[src/rtl/memory8x32_arbiter_if.sv]
// Request/response bundle between two requesters and memory8x32_arbiter.
//
// Each port pX carries one valid/ready request channel and one response channel:
//   pX_valid, pX_wr, pX_addr, pX_wdata  requester -> arbiter
//   pX_ready                            arbiter -> requester (combinational accept)
//   pX_rsp_valid, pX_rsp_rdata          arbiter -> requester (one-cycle response pulse)
// Modports: master = requester side, slave = arbiter side.
interface memory8x32_arbiter_if #(
  parameter int unsigned WIDTH = 32,
  parameter int unsigned AW    = 3
);
  logic             p0_valid;
  logic             p0_ready;
  logic             p0_wr;
  logic [AW-1:0]    p0_addr;
  logic [WIDTH-1:0] p0_wdata;
  logic             p0_rsp_valid;
  logic [WIDTH-1:0] p0_rsp_rdata;

  logic             p1_valid;
  logic             p1_ready;
  logic             p1_wr;
  logic [AW-1:0]    p1_addr;
  logic [WIDTH-1:0] p1_wdata;
  logic             p1_rsp_valid;
  logic [WIDTH-1:0] p1_rsp_rdata;

  modport master (
    output p0_valid, p0_wr, p0_addr, p0_wdata,
    input  p0_ready, p0_rsp_valid, p0_rsp_rdata,
    output p1_valid, p1_wr, p1_addr, p1_wdata,
    input  p1_ready, p1_rsp_valid, p1_rsp_rdata
  );

  modport slave (
    input  p0_valid, p0_wr, p0_addr, p0_wdata,
    output p0_ready, p0_rsp_valid, p0_rsp_rdata,
    input  p1_valid, p1_wr, p1_addr, p1_wdata,
    output p1_ready, p1_rsp_valid, p1_rsp_rdata
  );
endinterface

[src/rtl/memory8x32_arbiter.sv]
// Two-port arbiter and sequencer in front of the 8 x 32 D-FF register memory.
// One request per cycle is granted across both ports. Writes go through a one-entry
// write stage (ws) that drives the memory write port. Reads come from the memory's
// parallel outputs, with forwarding from ws. A bulk-clear sequencer zeroes all words.
//
// Ports:
//   clk, resetn         clock, asynchronous active-low reset (shared with the memory)
//   bus (slave)         two request/response ports, see memory8x32_arbiter_if
//   clr_start           bulk-clear request (pulse or level)
//   clr_busy, clr_done  clear active / one-cycle completion pulse
//   mem_we, mem_wen,    memory write enable, one-hot word enable, write data
//   mem_wd
//   mem_reg             parallel register contents from the memory
//
// Build option: define MEMARB_RR_EN for round-robin arbitration; otherwise port 0 has
// fixed priority.
module memory8x32_arbiter #(
  parameter int unsigned DEPTH = 8,
  parameter int unsigned WIDTH = 32,
  parameter int unsigned AW    = 3
) (
  input  logic                         clk,
  input  logic                         resetn,
  memory8x32_arbiter_if.slave          bus,
  input  logic                         clr_start,
  output logic                         clr_busy,
  output logic                         clr_done,
  output logic                         mem_we,
  output logic [DEPTH-1:0]             mem_wen,
  output logic [WIDTH-1:0]             mem_wd,
  input  logic [DEPTH-1:0][WIDTH-1:0]  mem_reg
);

  typedef enum logic {StIdle, StClear} state_e;

  state_e           state_q;
  logic [AW-1:0]    ccnt_q;
  logic             ws_valid_q;
  logic [AW-1:0]    ws_addr_q;
  logic [WIDTH-1:0] ws_data_q;
  logic             rsp0_valid_q, rsp1_valid_q;
  logic [WIDTH-1:0] rsp0_rdata_q, rsp1_rdata_q;
  logic             clr_done_q;
`ifdef MEMARB_RR_EN
  logic             last_q;  // port granted most recently
`endif

  logic             gnt0, gnt1;
  logic             req_wr;
  logic [AW-1:0]    req_addr;
  logic [WIDTH-1:0] req_wdata;
  logic [WIDTH-1:0] req_rdata;

  // Grant at most one port; clear wins over requests in the same cycle.
  always_comb begin
    gnt0 = 1'b0;
    gnt1 = 1'b0;
    if (resetn && (state_q == StIdle) && !clr_start) begin
`ifdef MEMARB_RR_EN
      if (bus.p0_valid && bus.p1_valid) begin
        gnt0 = last_q;
        gnt1 = !last_q;
      end else begin
        gnt0 = bus.p0_valid;
        gnt1 = bus.p1_valid;
      end
`else
      gnt0 = bus.p0_valid;
      gnt1 = bus.p1_valid && !bus.p0_valid;
`endif
    end
  end

  always_comb begin
    req_wr    = gnt1 ? bus.p1_wr    : bus.p0_wr;
    req_addr  = gnt1 ? bus.p1_addr  : bus.p0_addr;
    req_wdata = gnt1 ? bus.p1_wdata : bus.p0_wdata;
    // A write in ws commits on the same edge this read is answered, so mem_reg is stale.
    if (req_wr) begin
      req_rdata = '0;
    end else if (ws_valid_q && (ws_addr_q == req_addr)) begin
      req_rdata = ws_data_q;
    end else begin
      req_rdata = mem_reg[req_addr];
    end
  end

  always_ff @(posedge clk or negedge resetn) begin
    if (!resetn) begin
      state_q      <= StIdle;
      ccnt_q       <= '0;
      ws_valid_q   <= 1'b0;
      ws_addr_q    <= '0;
      ws_data_q    <= '0;
      rsp0_valid_q <= 1'b0;
      rsp1_valid_q <= 1'b0;
      rsp0_rdata_q <= '0;
      rsp1_rdata_q <= '0;
      clr_done_q   <= 1'b0;
`ifdef MEMARB_RR_EN
      last_q       <= 1'b1;
`endif
    end else begin
      ws_valid_q   <= 1'b0;
      rsp0_valid_q <= 1'b0;
      rsp1_valid_q <= 1'b0;
      clr_done_q   <= 1'b0;
      case (state_q)
        StIdle: begin
          if (clr_start) begin
            state_q <= StClear;
            ccnt_q  <= '0;
          end else if (gnt0 || gnt1) begin
            if (req_wr) begin
              ws_valid_q <= 1'b1;
              ws_addr_q  <= req_addr;
              ws_data_q  <= req_wdata;
            end
            if (gnt0) begin
              rsp0_valid_q <= 1'b1;
              rsp0_rdata_q <= req_rdata;
            end else begin
              rsp1_valid_q <= 1'b1;
              rsp1_rdata_q <= req_rdata;
            end
`ifdef MEMARB_RR_EN
            last_q <= gnt1;
`endif
          end
        end
        StClear: begin
          ws_valid_q <= 1'b1;
          ws_addr_q  <= ccnt_q;
          ws_data_q  <= '0;
          ccnt_q     <= ccnt_q + AW'(1);
          if (ccnt_q == AW'(DEPTH - 1)) begin
            state_q    <= StIdle;
            clr_done_q <= 1'b1;
          end
        end
        default: state_q <= StIdle;
      endcase
    end
  end

  always_comb begin
    mem_wen = '0;
    if (ws_valid_q) mem_wen[ws_addr_q] = 1'b1;
  end

  assign mem_we           = ws_valid_q;
  assign mem_wd           = ws_data_q;
  assign clr_busy         = (state_q == StClear);
  assign clr_done         = clr_done_q;
  assign bus.p0_ready     = gnt0;
  assign bus.p1_ready     = gnt1;
  assign bus.p0_rsp_valid = rsp0_valid_q;
  assign bus.p1_rsp_valid = rsp1_valid_q;
  assign bus.p0_rsp_rdata = rsp0_rdata_q;
  assign bus.p1_rsp_rdata = rsp1_rdata_q;

endmodule

[src/flat_wrapper.sv]
// flat-port wrapper written by rule: the top's interface ports become plain ports
module memory8x32_arbiter_flat 
#(
  parameter int unsigned DEPTH = 8,
  parameter int unsigned WIDTH = 32,
  parameter int unsigned AW    = 3
)
  (clk, resetn, clr_start, clr_busy, clr_done, mem_we, mem_wen, mem_wd, mem_reg, bus_p0_valid, bus_p0_wr, bus_p0_addr, bus_p0_wdata, bus_p0_ready, bus_p0_rsp_valid, bus_p0_rsp_rdata, bus_p1_valid, bus_p1_wr, bus_p1_addr, bus_p1_wdata, bus_p1_ready, bus_p1_rsp_valid, bus_p1_rsp_rdata);
  memory8x32_arbiter_if #(.WIDTH(WIDTH), .AW(AW)) bus_i ();
  input  logic clk;
  input  logic resetn;
  input  logic clr_start;
  output logic clr_busy;
  output logic clr_done;
  output logic mem_we;
  output logic [DEPTH-1:0] mem_wen;
  output logic [WIDTH-1:0] mem_wd;
  input  logic [DEPTH-1:0][WIDTH-1:0] mem_reg;
  input wire logic [$bits(bus_i.p0_valid)-1:0] bus_p0_valid;
  input wire logic [$bits(bus_i.p0_wr)-1:0] bus_p0_wr;
  input wire logic [$bits(bus_i.p0_addr)-1:0] bus_p0_addr;
  input wire logic [$bits(bus_i.p0_wdata)-1:0] bus_p0_wdata;
  output wire logic [$bits(bus_i.p0_ready)-1:0] bus_p0_ready;
  output wire logic [$bits(bus_i.p0_rsp_valid)-1:0] bus_p0_rsp_valid;
  output wire logic [$bits(bus_i.p0_rsp_rdata)-1:0] bus_p0_rsp_rdata;
  input wire logic [$bits(bus_i.p1_valid)-1:0] bus_p1_valid;
  input wire logic [$bits(bus_i.p1_wr)-1:0] bus_p1_wr;
  input wire logic [$bits(bus_i.p1_addr)-1:0] bus_p1_addr;
  input wire logic [$bits(bus_i.p1_wdata)-1:0] bus_p1_wdata;
  output wire logic [$bits(bus_i.p1_ready)-1:0] bus_p1_ready;
  output wire logic [$bits(bus_i.p1_rsp_valid)-1:0] bus_p1_rsp_valid;
  output wire logic [$bits(bus_i.p1_rsp_rdata)-1:0] bus_p1_rsp_rdata;
  assign bus_i.p0_valid = bus_p0_valid;
  assign bus_i.p0_wr = bus_p0_wr;
  assign bus_i.p0_addr = bus_p0_addr;
  assign bus_i.p0_wdata = bus_p0_wdata;
  assign bus_p0_ready = bus_i.p0_ready;
  assign bus_p0_rsp_valid = bus_i.p0_rsp_valid;
  assign bus_p0_rsp_rdata = bus_i.p0_rsp_rdata;
  assign bus_i.p1_valid = bus_p1_valid;
  assign bus_i.p1_wr = bus_p1_wr;
  assign bus_i.p1_addr = bus_p1_addr;
  assign bus_i.p1_wdata = bus_p1_wdata;
  assign bus_p1_ready = bus_i.p1_ready;
  assign bus_p1_rsp_valid = bus_i.p1_rsp_valid;
  assign bus_p1_rsp_rdata = bus_i.p1_rsp_rdata;
  memory8x32_arbiter #(.DEPTH(DEPTH), .WIDTH(WIDTH), .AW(AW)) u_core (.clk(clk), .resetn(resetn), .bus(bus_i), .clr_start(clr_start), .clr_busy(clr_busy), .clr_done(clr_done), .mem_we(mem_we), .mem_wen(mem_wen), .mem_wd(mem_wd), .mem_reg(mem_reg));
endmodule
[config.mk]
export PLATFORM = asap7
export DESIGN_NAME = memory8x32_arbiter_flat
export DESIGN_NICKNAME = d
export VERILOG_FILES = /design/src/rtl/memory8x32_arbiter_if.sv /design/src/rtl/memory8x32_arbiter.sv /design/src/flat_wrapper.sv
export SDC_FILE = /design/constraint.sdc
export NUM_CORES = 1
export LEC_CHECK = 0
export ABC_AREA = 1
export BUFFER_PORTS_ARGS = -buffer_cell BUFx2_ASAP7_75t_R
export CORE_MARGIN = 0.5
export CORE_UTILIZATION = 50
export CORNER = WC
export CTS_CLUSTER_DIAMETER = 15
export DETAILED_ROUTE_END_ITERATION = 8
export GPL_ROUTABILITY_DRIVEN = 0
export MAX_ROUTING_LAYER = M5
export PLACE_DENSITY = 0.81
export SYNTH_ARGS = -nofsm -noshare
export SYNTH_HDL_FRONTEND = slang
export SYNTH_SLANG_ARGS = --single-unit
[constraint.sdc]
# times in ps, capacitances in fF
create_clock -name clk -period 1330 [get_ports clk]
set_input_delay 66.5 -clock clk [delete_from_list [all_inputs] [get_ports clk]]
set_output_delay 66.5 -clock clk [all_outputs]
set_load 2 [all_outputs]
=== After elaboration in Yosys (flattened, before gate mapping) ===
Cells that the tools add are included.

* Add/subtract/negate cells: 1
* Order comparisons: 3
* Equality and inequality tests: 6
* Multiplexer cells: 39
* Bitwise gates (word level): 3
* Reduce and logical (&&, ||, !) cells: 11

{| class="wikitable"
|+ Operator list
! cell !! number
|-
| $mux 32 || 7
|-
| $bmux 32 s3 || 1
|-
| $pmux 32 s2 || 1
|-
| $mux 1 || 19
|-
| $mux 3 || 5
|-
| $pmux 3 s2 || 2
|-
| $lt 3x4->1 const B || 2
|-
| $mux 8 || 1
|-
| $reduce_and 4->1 || 2
|-
| $ne 2x2->1 const B || 3
|-
| $logic_and 1x1->1 || 5
|-
| $pmux 1 s2 || 2
|-
| $add 3x1->3 const B || 1
|-
| $demux 1 s3 || 1
|-
| $eq 3x3->1 || 1
|-
| $eq 3x3->1 const B || 1
|-
| $ge 3x1->1 const B || 1
|-
| $not 1->1 || 3
|-
| $reduce_and 3->1 || 1
|-
| $logic_not 1->1 || 2
|-
| $ne 2x1->1 const B || 1
|-
| $logic_or 1x1->1 || 1
|}

* Register bits: 107
* Bits of input ports: 333

=== Logic depth before layout (Yosys ltp) ===
Gate-level depths: netlist of the first run.

* Word-level depth: 9
* Gate-level depth with buffers: 13
* Depth with buffers taken out: 11

=== Worst setup path before layout of the first run ===
OpenSTA, ideal clock, no wires.

* Path type: reg-to-reg
* Start: register u_core.state_q, in the netlist u_core.clr_busy
* End: register u_core.rsp0_rdata_q[22], in the netlist u_core.bus.p0_rsp_rdata[22]
* Library setup time: 38.1 ps
* Data arrival time: 551.7 ps
* Setup slack: 740.3 ps
* Stages on the path, launching flop included: 12
* Cells stage by stage: DFFASRHQNx1 INVx2 NOR3x2 AOI21x1 BUFx2 NOR2x2 AOI21x1 NAND2x1 NOR2x2 BUFx2 OAI21x1 AOI21x1

* Cells in the longest elaborated chain, start to end: 9
* Elaborated cells between the ends (all ways): 15

{| class="wikitable"
|+ RTL lines
! what !! RTL line !! RTL
|-
| from (decl) || memory8x32_arbiter.sv:36 || <nowiki>state_e state_q;</nowiki>
|-
| from (signal assigned) || memory8x32_arbiter.sv:90 || <nowiki>state_q <= StIdle;</nowiki>
|-
| from (signal assigned) || memory8x32_arbiter.sv:111 || <nowiki>state_q <= StClear;</nowiki>
|-
| from (signal assigned) || memory8x32_arbiter.sv:137 || <nowiki>state_q <= StIdle;</nowiki>
|-
| $not 1->1 (no line) (*) || - ||
|-
| $logic_and 1x1->1 (2 in series) || memory8x32_arbiter.sv:58 || <nowiki>if (resetn && (state_q == StIdle) && !clr_start) begin</nowiki>
|-
| $mux 1 || memory8x32_arbiter.sv:58 ||
|-
| $mux 3 || memory8x32_arbiter.sv:76 || <nowiki>req_addr = gnt1 ? bus.p1_addr : bus.p0_addr;</nowiki>
|-
| $bmux 32 s3 / $eq 3x3->1 (equally long branches) || memory8x32_arbiter.sv:84, memory8x32_arbiter.sv:81 ||
|-
| $mux 32 (not written as such) / $logic_and 1x1->1 (equally long branches) || memory8x32_arbiter.sv:84, memory8x32_arbiter.sv:81 ||
|-
| $mux 32 || memory8x32_arbiter.sv:81 || <nowiki>end else if (ws_valid_q && (ws_addr_q == req_addr)) begin</nowiki>
|-
| $mux 32 || memory8x32_arbiter.sv:79 || <nowiki>if (req_wr) begin</nowiki>
|-
| to (signal assigned) || memory8x32_arbiter.sv:121 || <nowiki>rsp0_rdata_q <= req_rdata;</nowiki>
|-
| to (decl) || memory8x32_arbiter.sv:42 || <nowiki>logic [WIDTH-1:0] rsp0_rdata_q, rsp1_rdata_q;</nowiki>
|}

Every way passes the cells marked *; elsewhere a longest branch is shown, timed or not. The select of a mux whose other input is x is not followed.
A chain may end at the register's enable or synchronous reset.

=== Worst setup path in the final report of the first run ===
* Start: register u_core.state_q, in the netlist u_core.clr_busy
* End: register u_core.rsp0_rdata_q[21], in the netlist u_core.bus.p0_rsp_rdata[21]

Same word-level chain as after synthesis.

==> results.py, run 1 <==
metrics = {
    "status": {
        "status": "completed",
    },
    "cts": {
        "cts-buffers-inserted": 9,
        "post_cts_resized": 0,
        "htreeDepth": 3,
        "cts_buffer_depth": 2,
        "cts_tree": "done",
        "clkSinkCount": 107,
        "insertion_delay_ps": 101,
        "clkTransAtPathRegs_ps": 47,
        "clockRootBuffer": "BUFx4",
    },
    "flow_run": {
        "max_cap_violations": 0,
    },
    "placed_design": {
        "post-place-ws_ps": 413,
        "io_buffers": 443,
        "detailed_place_hpwl_um": 3560,
    },
    "timing": {
        "final.setup.tns_ps": 0,
        "relSlewSlack": 0.102,
        "min_period_ps": 945,
        "hold_slack_ps": 20.7,
        "worst_pin_slew_ps": 287,
        "finalSetupViolations": 0,
        "timing.final.crit_share": 0.710,
        "finClkSkew_ps": 8.39,
        "finalHoldViolCount": 0,
        "max_freq_ghz": 1.06,
        "worst_slack_ps": 385,
        "drv_slew": 0,
        "rsz0062_at_grt": "false",
    },
    "global_routing": {
        "grt_usage": 0.210,
        "grt_start_max_net_pins": 88,
        "grt.overflow.total": 0,
        "grt_pass1_vias": 12500,
        "grt_pass1_wl_um": 6620,
    },
    "logic_synthesis": {
        "ys_types": 25,
        "ys_seq_area_frac": 0.274,
        "yosys_warnings": 1,
        "synth_compound_area_frac": 0.469,
        "synth_cells": 1216,
        "avgSynthCellArea_um2": 0.122,
        "yosys.area_share.adder": 0,
        "netlist_area_um2": 148,
        "synth_seq_cells": 107,
        "synth_comb_area_leader": "compound AO/OA/AOI/OAI gates",
        "synth_simple_gate_area_frac": 0.159,
        "synth_xor_area_frac": 0,
    },
    "power": {
        "seqPwrFrac": 0.320,
        "static-leakage-power_nw": 1770,
        "power_switching_mw": 0.190,
        "power.density_nw_per_um2": 2330,
        "power_frac_clock": 0.091,
        "vdd_ir_drop_max_mv": 0.861,
        "pwr-share-comb": 0.588,
        "internal-power_mw": 0.237,
        "finalPower_mw": 0.429,
        "swShare": 0.442,
    },
    "setup_path": {
        "arrival_ps": 1009,
        "crit_type": "reg -> reg",
        "critPathLaunch": "u_core.clr_busy",
        "worstSetupEndpointType": "flop",
        "cp.required_ps": 1395,
        "reg2reg_from": "u_core.clr_busy",
        "startpoint_type": "flop",
        "crit_fanout": 38,
    },
    "route": {
        "wl_per_cell_um": 2.44,
        "drt-vias-per-instance": 7.46,
        "drt-initial-drc-count": 276,
        "dr.pass1.iters": 4,
        "routed_wl_um": 4450,
        "drc": 0,
        "drtAntennaViolNets": 0,
        "vias": 13600,
    },
    "layout": {
        "drive_above_1_share": 0.353,
        "multi_input_area_um2": 92.8,
        "nets": 2020,
        "fillers": 1672,
        "final_core_util": 0.632,
        "n_antenna_cell": 0,
        "synthToLayoutAreaGrowth_pct": 24.4,
        "ff_latch_area_um2": 40.6,
    },
    "floorplan": {
        "die_w_um": 18.2,
        "core-area_um2": 291,
        "initial_core_util": 0.508,
        "die_area_um2": 331,
        "ios": 444,
        "rows": 63,
        "fp.dieH_um": 18.2,
    },
    "min_path": {
        "hp-class": "in -> reg",
        "hp-start": "clr_start",
    },
}
## power groups by stage
stage	clock network (mW)	logic (mW)	registers, mW
floorplan	0	0.182	0.132
global placement	0	0.249	0.139
detailed placement	0	0.251	0.140
CTS	0.0389	0.252	0.137
global route	0.0409	0.264	0.139
finish	0.0391	0.252	0.137
## cell type report
type	count	area share
clock buffer	10	0.00539
clock inverter	6	0.00325
inverter	134	0.0329
multi-input combinational	861	0.505
sequential	107	0.221
tap	126	0.0200
tie	107	0.0254
timing repair buffer	467	0.188
## state kept, by name (all words and copies together), names as in the netlist
signal,flops
u_core.bus.p0_rsp_rdata,32
u_core.bus.p0_rsp_valid,1
u_core.bus.p1_rsp_rdata,32
u_core.bus.p1_rsp_valid,1
u_core.ccnt_q,3
u_core.clr_busy,1
u_core.clr_done,1
u_core.mem_wd,32
u_core.mem_we,1
u_core.ws_addr_q,3
## cell usage in the layout, fill, tap and decap left out
| cell | synthesis | layout |
|---|---|---|
| BUFx2 | 98 | 455 |
| OAI21x1 | 287 | 287 |
| AOI21x1 | 197 | 197 |
| INVx1 | 131 | 127 |
| DFFASRHQNx1 | 107 | 107 |
| TIEHIx1 | 1 | 107 |
| AND3x1 | 74 | 74 |
| NAND2x1 | 71 | 71 |
| OA21x2 | 65 | 65 |
| NOR2x1 | 52 | 52 |
| AO21x1 | 50 | 49 |
| AND2x2 | 34 | 34 |
| AOI211x1 | 9 | 9 |
| BUFx4 | 1 | 9 |
| NOR3x1 | 6 | 6 |
| BUFx3 | 14 | 6 |
| INVx3 | 1 | 4 |
| AND4x1 | 4 | 4 |
| NAND3x1 | 4 | 4 |
| BUFx5 | 0 | 4 |
| INVx2 | 2 | 3 |
| INVx4 | 0 | 3 |
| BUFx6f | 0 | 3 |
| NOR3x2 | 2 | 2 |
| NOR2x2 | 2 | 2 |
| OA211x2 | 2 | 2 |
| NAND2x2 | 1 | 1 |
| NAND3x2 | 1 | 1 |
| AO21x2 | 0 | 1 |
| INVx8 | 0 | 1 |
| INVx6 | 0 | 1 |
| INVx5 | 0 | 1 |
## Yosys cell counts
cell type | count | area (µm²)
AND2x2 | 34 | 2.97
AND3x1 | 74 | 6.47
AND4x1 | 4 | 0.408
AO21x1 | 50 | 4.37
AOI211x1 | 9 | 1.57
AOI21x1 | 197 | 23.0
BUFx2 | 98 | 7.14
BUFx3 | 14 | 1.22
BUFx4 | 1 | 0.102
DFFASRHQNx1 | 107 | 40.6
INVx1 | 131 | 5.73
INVx2 | 2 | 0.117
INVx3 | 1 | 0.0729
NAND2x1 | 71 | 6.21
NAND2x2 | 1 | 0.146
NAND3x1 | 4 | 0.642
NAND3x2 | 1 | 0.292
NOR2x1 | 52 | 4.55
NOR2x2 | 2 | 0.292
NOR3x1 | 6 | 0.962
NOR3x2 | 2 | 0.583
OA211x2 | 2 | 0.233
OA21x2 | 65 | 6.63
OAI21x1 | 287 | 33.5
TIEHIx1 | 1 | 0.0437
## critical path, cell delays in order (launching register included)
cell	delay [ps]
DFFASRHQNx1	107
BUFx2	110
NAND3x2	116
NOR3x1	58
NOR2x1	91
INVx4	110
BUFx2	128
AOI21x1	43
OAI21x1	21
NAND2x1	43
OAI21x1	28
AOI21x1	26
## stage by stage
| stage | cell area [µm²] | std cells |
|---|---|---|
| 3_5_place_dp | 182 | 1800 |
| 2_1_floorplan | 152 | 1322 |
| 3_3_place_gp | 182 | 1800 |
| 5_1_grt | 184 | 1818 |
| 4_1_cts | 184 | 1818 |
| 6_report | 184 | 1818 |
## kinds of logic (layout without fill, tap and decap cells)
group / after synthesis / in the layout
other cells: 1 / 107
compound gates: 610 / 610
buf+inv: 247 / 617
flops: 107 / 107
simple gates: 251 / 251
## timing repair
action / CTS / global route
setup buffers: 0 / 0
hold buffers: 2 / 0
hold endpoints to repair: 20 / 0
## path summary, 6_finish.rpt
kind | to | slack, ps | depth (start not counted)
max in group asynchronous | u_core.mem_wd[31] | 1194 | 3
min in group asynchronous | u_core.mem_wd[2] | 39 | 3
hold reg to reg | u_core.bus.p0_rsp_rdata[6] | 102 | 3
setup reg to reg | u_core.bus.p0_rsp_rdata[21] | 385 | 11
setup / recovery | u_core.bus.p0_rsp_rdata[21] | 385 | 11
hold / removal | u_core.clr_busy | 21 | 3
## routing by layer
layer,track usage,routed length (µm)
M5,0.0530,290
M2,0.368,1460
M6,-,0
M7,-,0
M3,0.322,2140
M4,0.0471,558
No activity file was read; power rests on OpenSTA's default activity.
==> run 2, diff against run 1 <==
CORE_UTILIZATION = 47   (was 50)
PLACE_DENSITY = 0.8   (was 0.81)
clock period = 850 ps   (was 1330 ps; I/O delays follow)
==> run 2 against run 1 <==
  * The flow now finishes with violations (slew limit)
  * Sequential power increased by 58%
  * Register-to-register slack got worse by 260 ps
  * Clock power increased by 64%
  * Design area increased by 2.0%
  * Worst hold slack got worse by 4.2 ps
  * Highest routed layer unchanged
==> results.py, run 2 (synthesis gave the netlist of run 1 again) <==
metrics = {
    "timing": {
        "rsz0062_at_grt": "false",
        "max_freq_ghz": 1.39,
        "finClkSkew_ps": 7.03,
        "relSlewSlack": -0.000291,
        "finalHoldViolCount": 0,
        "worst_slack_ps": 129,
        "timing.final.crit_share": 0.848,
        "final.setup.tns_ps": 0,
        "worst_pin_slew_ps": 320,
        "drv_slew": 2,
        "finalSetupViolations": 0,
        "min_period_ps": 721,
    },
    "setup_path": {
        "cpMostUsedCell": "AOI21x1",
        "cpPeakStageDelay_ps": 126,
        "reg2reg_from": "u_core.clr_busy",
        "arrival_ps": 787,
        "r2r_slack_ps": 129,
        "cp.required_ps": 916,
        "critPathLaunch": "u_core.clr_busy",
        "startpoint_type": "flop",
        "crit_type": "reg -> reg",
        "critPathCapture": "u_core.bus.p0_rsp_rdata[14]",
        "crit_fanout": 49,
        "r2r_end": "u_core.bus.p0_rsp_rdata[14]",
        "r2r_cells": 11,
        "worstSetupEndpointType": "flop",
        "cp_cell_sequence": "INVx2, NOR3x2, AOI21x1, NOR2x2, AOI21x1, NAND2x1, NOR2x2, BUFx6f, AOI21x1, OAI21x1, AOI21x1",
        "critPathSlowestCell": "DFFASRHQNx1",
    },
    "power": {
        "finalPower_mw": 0.678,
        "static-leakage-power_nw": 1820,
        "vdd_ir_drop_max_mv": 1.40,
        "power.density_nw_per_um2": 3610,
    },
    "route": {
        "drt-initial-drc-count": 271,
        "dr.pass1.iters": 4,
        "wl_per_cell_um": 2.48,
        "wl_m4_um": 563,
        "routed_wl_um": 4610,
        "wl_m2_um": 1480,
        "drtAntennaViolNets": 0,
        "vias": 13700,
        "drc": 0,
        "drt-vias-per-instance": 7.37,
        "routed-wl-m3_um": 2290,
    },
    "floorplan": {
        "ios": 444,
        "fp.dieH_um": 18.7,
        "die_area_um2": 351,
        "die_w_um": 18.7,
        "core-area_um2": 310,
        "initial_core_util": 0.477,
        "rows": 65,
    },
    "status": {
        "violations": "slew limit",
        "status": "finished with violations",
    },
    "global_routing": {
        "grt_start_max_net_pins": 74,
        "grt_usage": 0.203,
        "grt_pass1_wl_um": 6760,
        "grt.overflow.total": 0,
        "grt_pass1_vias": 12600,
    },
    "flow_run": {
        "max_cap_violations": 0,
    },
    "layout": {
        "final_core_util": 0.605,
        "drive_above_1_share": 0.368,
        "synthToLayoutAreaGrowth_pct": 26.9,
        "n_antenna_cell": 0,
        "final_common_cell": "BUFx2",
        "nets": 2058,
        "final_cell_mix": "BUFx2 (488), OAI21x1 (287), AOI21x1 (197)",
    },
    "placed_design": {
        "post-place-ws_ps": 153,
        "io_buffers": 443,
        "detailed_place_hpwl_um": 3650,
    },
    "cts": {
        "post-cts-setup-buffers": 0,
        "post_cts_resized": 0,
        "clkSinkCount": 107,
        "insertion_delay_ps": 100,
        "clkTransAtPathRegs_ps": 46,
        "cts_hold_buf": 28,
        "cts_buffer_depth": 2,
        "cts_tree": "done",
        "cts-buffers-inserted": 9,
        "htreeDepth": 3,
        "clockRootBuffer": "BUFx4",
    },
    "min_path": {
        "hp-class": "in -> reg",
    },
}
==> run 2: cell types whose count changed in the layout (fill, tap and decap cells not counted), moves of 2 or more <==
| cell | previous run | this run |
|---|---|---|
| BUFx6f | 3 | 7 |
| BUFx8 | 0 | 2 |
| INVx3 | 4 | 2 |
| BUFx5 | 4 | 6 |
| BUFx2 | 455 | 488 |
==> run 2: metrics by stage <==
| stage | cells | instance area [µm²] | hold slack, ps |
|---|---|---|---|
| 5_1_grt | 1860 | 187 | 11.8 |
| 3_5_place_dp | 1809 | 183 | 69.7 |
| 6_report | 1860 | 187 | 16.5 |
| 3_3_place_gp | 1809 | 183 | 68.6 |
| 2_1_floorplan | 1322 | 152 | 14.3 |
| 4_1_cts | 1853 | 187 | 0.104 |
==> run 2: worst min path at each step <==
| stage | start | end | cells past startpoint |
|---|---|---|---|
| after global routing | bus_p0_wr | u_core.ws_addr_q[0] | 4 |
| after floorplan | resetn | u_core.bus.p0_rsp_rdata[0] | 0 |
| final | bus_p0_wr | u_core.ws_addr_q[0] | 4 |
| after global placement | resetn | u_core.mem_wd[0] | 1 |
| after detailed placement | resetn | u_core.mem_wd[0] | 1 |
| after CTS | bus_p0_wdata[19] | u_core.mem_wd[19] | 3 |
==> run 2: critical path: cells and delay by family (launching register included) <==
family	cells	cell delay (ps)
and+or+nand+nor	4	217
AOI/OAI and AO/OA	5	181
DFF	1	126
buffers and inverters	2	119
==> run 2: cell type report <==
cell class	instances	area, µm²
Clock buffer	12	1.34
Clock inverter	4	0.598
Tie cell	107	4.68
Timing Repair Buffer	505	37.7
Multi-Input combinational cell	861	92.8
Sequential cell	107	40.6
Tap cell	130	3.79
Fill cell	1736	122
Inverter	134	6.05
==> run 2: layer usage <==
| layer | track usage | share of wire |
|---|---|---|
| M6 | - | 0 |
| M7 | - | 0 |
| M5 | 0.0456 | 0.062 |
| M3 | 0.322 | 0.50 |
| M2 | 0.343 | 0.32 |
| M4 | 0.0510 | 0.12 |
==> run 2: where the power goes <==
group	total [mW]	switching, mW	internal, mW
sequential	0.217	0.0344	0.182
clock	0.0641	0.0397	0.0244
combinational	0.397	0.224	0.171
total	0.678	0.298	0.378
==> run 3, diff against run 2 <==
ABC_AREA = 0   (was 1)
CORE_UTILIZATION = 44   (was 47)
PLACE_DENSITY = 0.79   (was 0.8)
clock period = 630 ps   (was 850 ps; I/O delays follow)
==> run 3 against run 2 <==
  * The run now ends clean
  * Sequential power up 11%
  * Routed wire length is 16% lower
  * Utilization is 0.50 points higher
  * Clock skew up 2.6 ps
  * First-iteration DRC count down 1.5%
  * Flip-flop and latch count unchanged
  * Design area is 14% lower
  * Critical path type unchanged
  * Synthesized cell count shrank 28%
  * Register-to-register slack lost 130 ps
==> results.py, run 3 <==
metrics = {
    "floorplan": {
        "ios": 444,
        "die_w_um": 17.3,
        "rows": 60,
        "fp.dieH_um": 17.3,
        "die_area_um2": 301,
        "initial_core_util": 0.446,
        "core-area_um2": 263,
    },
    "layout": {
        "final_common_cell": "BUFx2",
        "final_area_um2": 161,
        "finalNonFillerCells": 1556,
        "nets": 1764,
        "ff_latch_area_um2": 40.6,
        "multi_input_area_um2": 64.7,
        "final_cell_mix": "BUFx2 (482), NAND2x1 (135), INVx1 (114)",
        "synthToLayoutAreaGrowth_pct": 36.7,
        "fillers": 1404,
        "n_antenna_cell": 0,
        "drive_above_1_share": 0.519,
    },
    "logic_synthesis": {
        "synth_cells": 878,
        "yosys_warnings": 1,
        "synth.most_common_cell": "NAND2x1",
        "avgSynthCellArea_um2": 0.134,
        "ys_seq_area_frac": 0.345,
        "yosys.area.top_type_share": 0.345,
        "synth_seq_cells": 107,
        "synthTopCellsByCount": "NAND2x1 (135), INVx1 (114), DFFASRHQNx1 (107)",
        "ys.flop_type": "DFFASRHQNx1",
        "synth.area.top_cells": "DFFASRHQNx1 (35%), NAND2x1 (10%), AO222x2 (9.5%), AND2x2 (7.2%), AOI21x1 (6.5%)",
        "async_reset_ff_frac": 1.00,
        "netlist_area_um2": 117,
        "synth_area_leader_cell": "DFFASRHQNx1",
        "ys_types": 37,
    },
    "power": {
        "static-leakage-power_nw": 1720,
        "power.density_nw_per_um2": 4720,
        "vdd_ir_drop_max_mv": 2.35,
        "finalPower_mw": 0.759,
    },
    "timing": {
        "finalSetupViolations": 0,
        "finalHoldViolCount": 0,
        "timing.final.crit_share": 0.997,
        "min_period_ps": 628,
        "final.setup.tns_ps": 0,
        "rsz0062_at_grt": "true",
        "relSlewSlack": 0.241,
        "worst_pin_slew_ps": 243,
        "finClkSkew_ps": 9.60,
        "hold_slack_ps": 3.61,
        "drv_slew": 0,
        "max_freq_ghz": 1.59,
    },
    "global_routing": {
        "grt_pass1_vias": 10800,
        "grt_usage": 0.195,
        "grt_start_max_net_pins": 82,
        "grt_pass1_wl_um": 5690,
        "grt.overflow.total": 0,
    },
    "route": {
        "drt-initial-drc-count": 267,
        "vias": 11700,
        "drt-vias-per-instance": 7.53,
        "wl_per_cell_um": 2.48,
        "drtAntennaViolNets": 0,
        "routed_wl_um": 3850,
        "dr.pass1.iters": 4,
        "drc": 0,
    },
    "setup_path": {
        "reg2reg_from": "u_core.clr_busy",
        "cpPeakStageDelay_ps": 116,
        "cp_top_family": "compound AO/OA/AOI/OAI gates",
        "cpMostUsedCell": "BUFx6f",
        "r2r_end": "u_core.bus.p1_rsp_rdata[22]",
        "crit_type": "reg -> reg",
        "r2r_slack_ps": 2,
        "cp_cell_sequence": "BUFx6f, AND3x1, AOI22x1, BUFx6f, NAND2x1, AO33x2, AOI221x1, AO222x2",
        "startpoint_type": "flop",
        "critPathSlowestCell": "DFFASRHQNx1",
        "arrival_ps": 721,
        "cp_num_buf_inv": 2,
        "r2r_cells": 8,
        "cp.required_ps": 723,
        "worstSetupEndpointType": "flop",
        "crit_fanout": 56,
    },
    "status": {
        "status": "completed",
    },
    "placed_design": {
        "placed_cells": 1518,
        "detailed_place_hpwl_um": 2920,
        "io_buffers": 443,
        "post_dp_cell_area_um2": 156,
    },
    "cts": {
        "clkSinkCount": 107,
        "cts-buffers-inserted": 9,
        "cts_buffer_depth": 2,
        "clkTransAtPathRegs_ps": 51,
        "htreeDepth": 3,
        "insertion_delay_ps": 101,
        "clockRootBuffer": "BUFx4",
        "cts_tree": "done",
    },
    "flow_run": {
        "max_cap_violations": 0,
    },
    "min_path": {
        "hold_depth": 4,
        "holdPathEnd": "u_core.mem_wd[31]",
        "hp-start": "bus_p0_wdata[31]",
        "hp-class": "in -> reg",
    },
}
run 3: worst reg2reg max path: cells and delay by family, from the launching register on:
family	cells	stage delay, ps
AO/OA/AOI/OAI	4	191
AND/OR/NAND/NOR	2	185
buffers and inverters	2	129
flip-flops	1	116
run 3: cell families after synthesis:
kind of cell,count (synthesis),synth area share
simple gates,295,0.223
other cells,1,0.000372
buf+inv,195,0.104
xor+xnor,1,0.00137
flops,107,0.345
compound gates,279,0.326
run 3: layout make-up:
class	count	share of cell area
Inverter	117	0.0327
Sequential cell	107	0.252
Clock inverter	4	0.00526
Timing Repair Buffer	514	0.246
Tap cell	120	0.0218
Clock buffer	12	0.00953
Tie cell	107	0.0291
Multi-Input combinational cell	575	0.403
run 3: how the worst max path moves through the flow:
stage                         start                           to  slack (ps)  cells after the start
detailed placement  u_core.clr_busy   u_core.bus.p0_rsp_rdata[4]         0.4                      9
global route        u_core.clr_busy  u_core.bus.p0_rsp_rdata[28]          -9                     10
floorplan           u_core.clr_busy   u_core.bus.p0_rsp_rdata[0]          75                     10
global placement    u_core.clr_busy   u_core.bus.p0_rsp_rdata[4]           5                      9
CTS                 u_core.clr_busy   u_core.bus.p0_rsp_rdata[4]           5                      9
finish              u_core.clr_busy  u_core.bus.p1_rsp_rdata[22]           2                      8
run 3: per-layer routing:
| metal | track usage | vias to the layer above | wire length (µm) |
|---|---|---|---|
| M5 | 0.0467 | 0 | 211 |
| M2 | 0.359 | 6038 | 1270 |
| M3 | 0.280 | 1251 | 1750 |
| M1 | - | 4145 | - |
| M4 | 0.0551 | 287 | 630 |
| M7 | - | - | 0 |
| M6 | - | 0 | 0 |
run 3: what timing repair did:
action / CTS / global route
pin swaps: 0 / 3
hold buffers: 13 / 7
gates resized for setup: 3 / 11
endpoints found under the setup margin: 27 / 66
cloned: 0 / 0
endpoints found under the hold margin: 13 / 7
setup buffers: 0 / 2
run 3: where the power goes:
| group | switching, mW | internal [mW] |
|---|---|---|
| clock network | 0.0549 | 0.0395 |
| registers | 0.0253 | 0.215 |
| logic | 0.221 | 0.202 |
run 3: metrics by stage:
| stage | setup slack [ps] | utilization |
|---|---|---|
| 6_report | 2.08 | 0.610 |
| 5_1_grt | -8.87 | 0.610 |
| 4_1_cts | 5.30 | 0.606 |
| 3_3_place_gp | 4.90 | 0.593 |
| 2_1_floorplan | 74.6 | - |
| 3_5_place_dp | 0.383 | 0.593 |
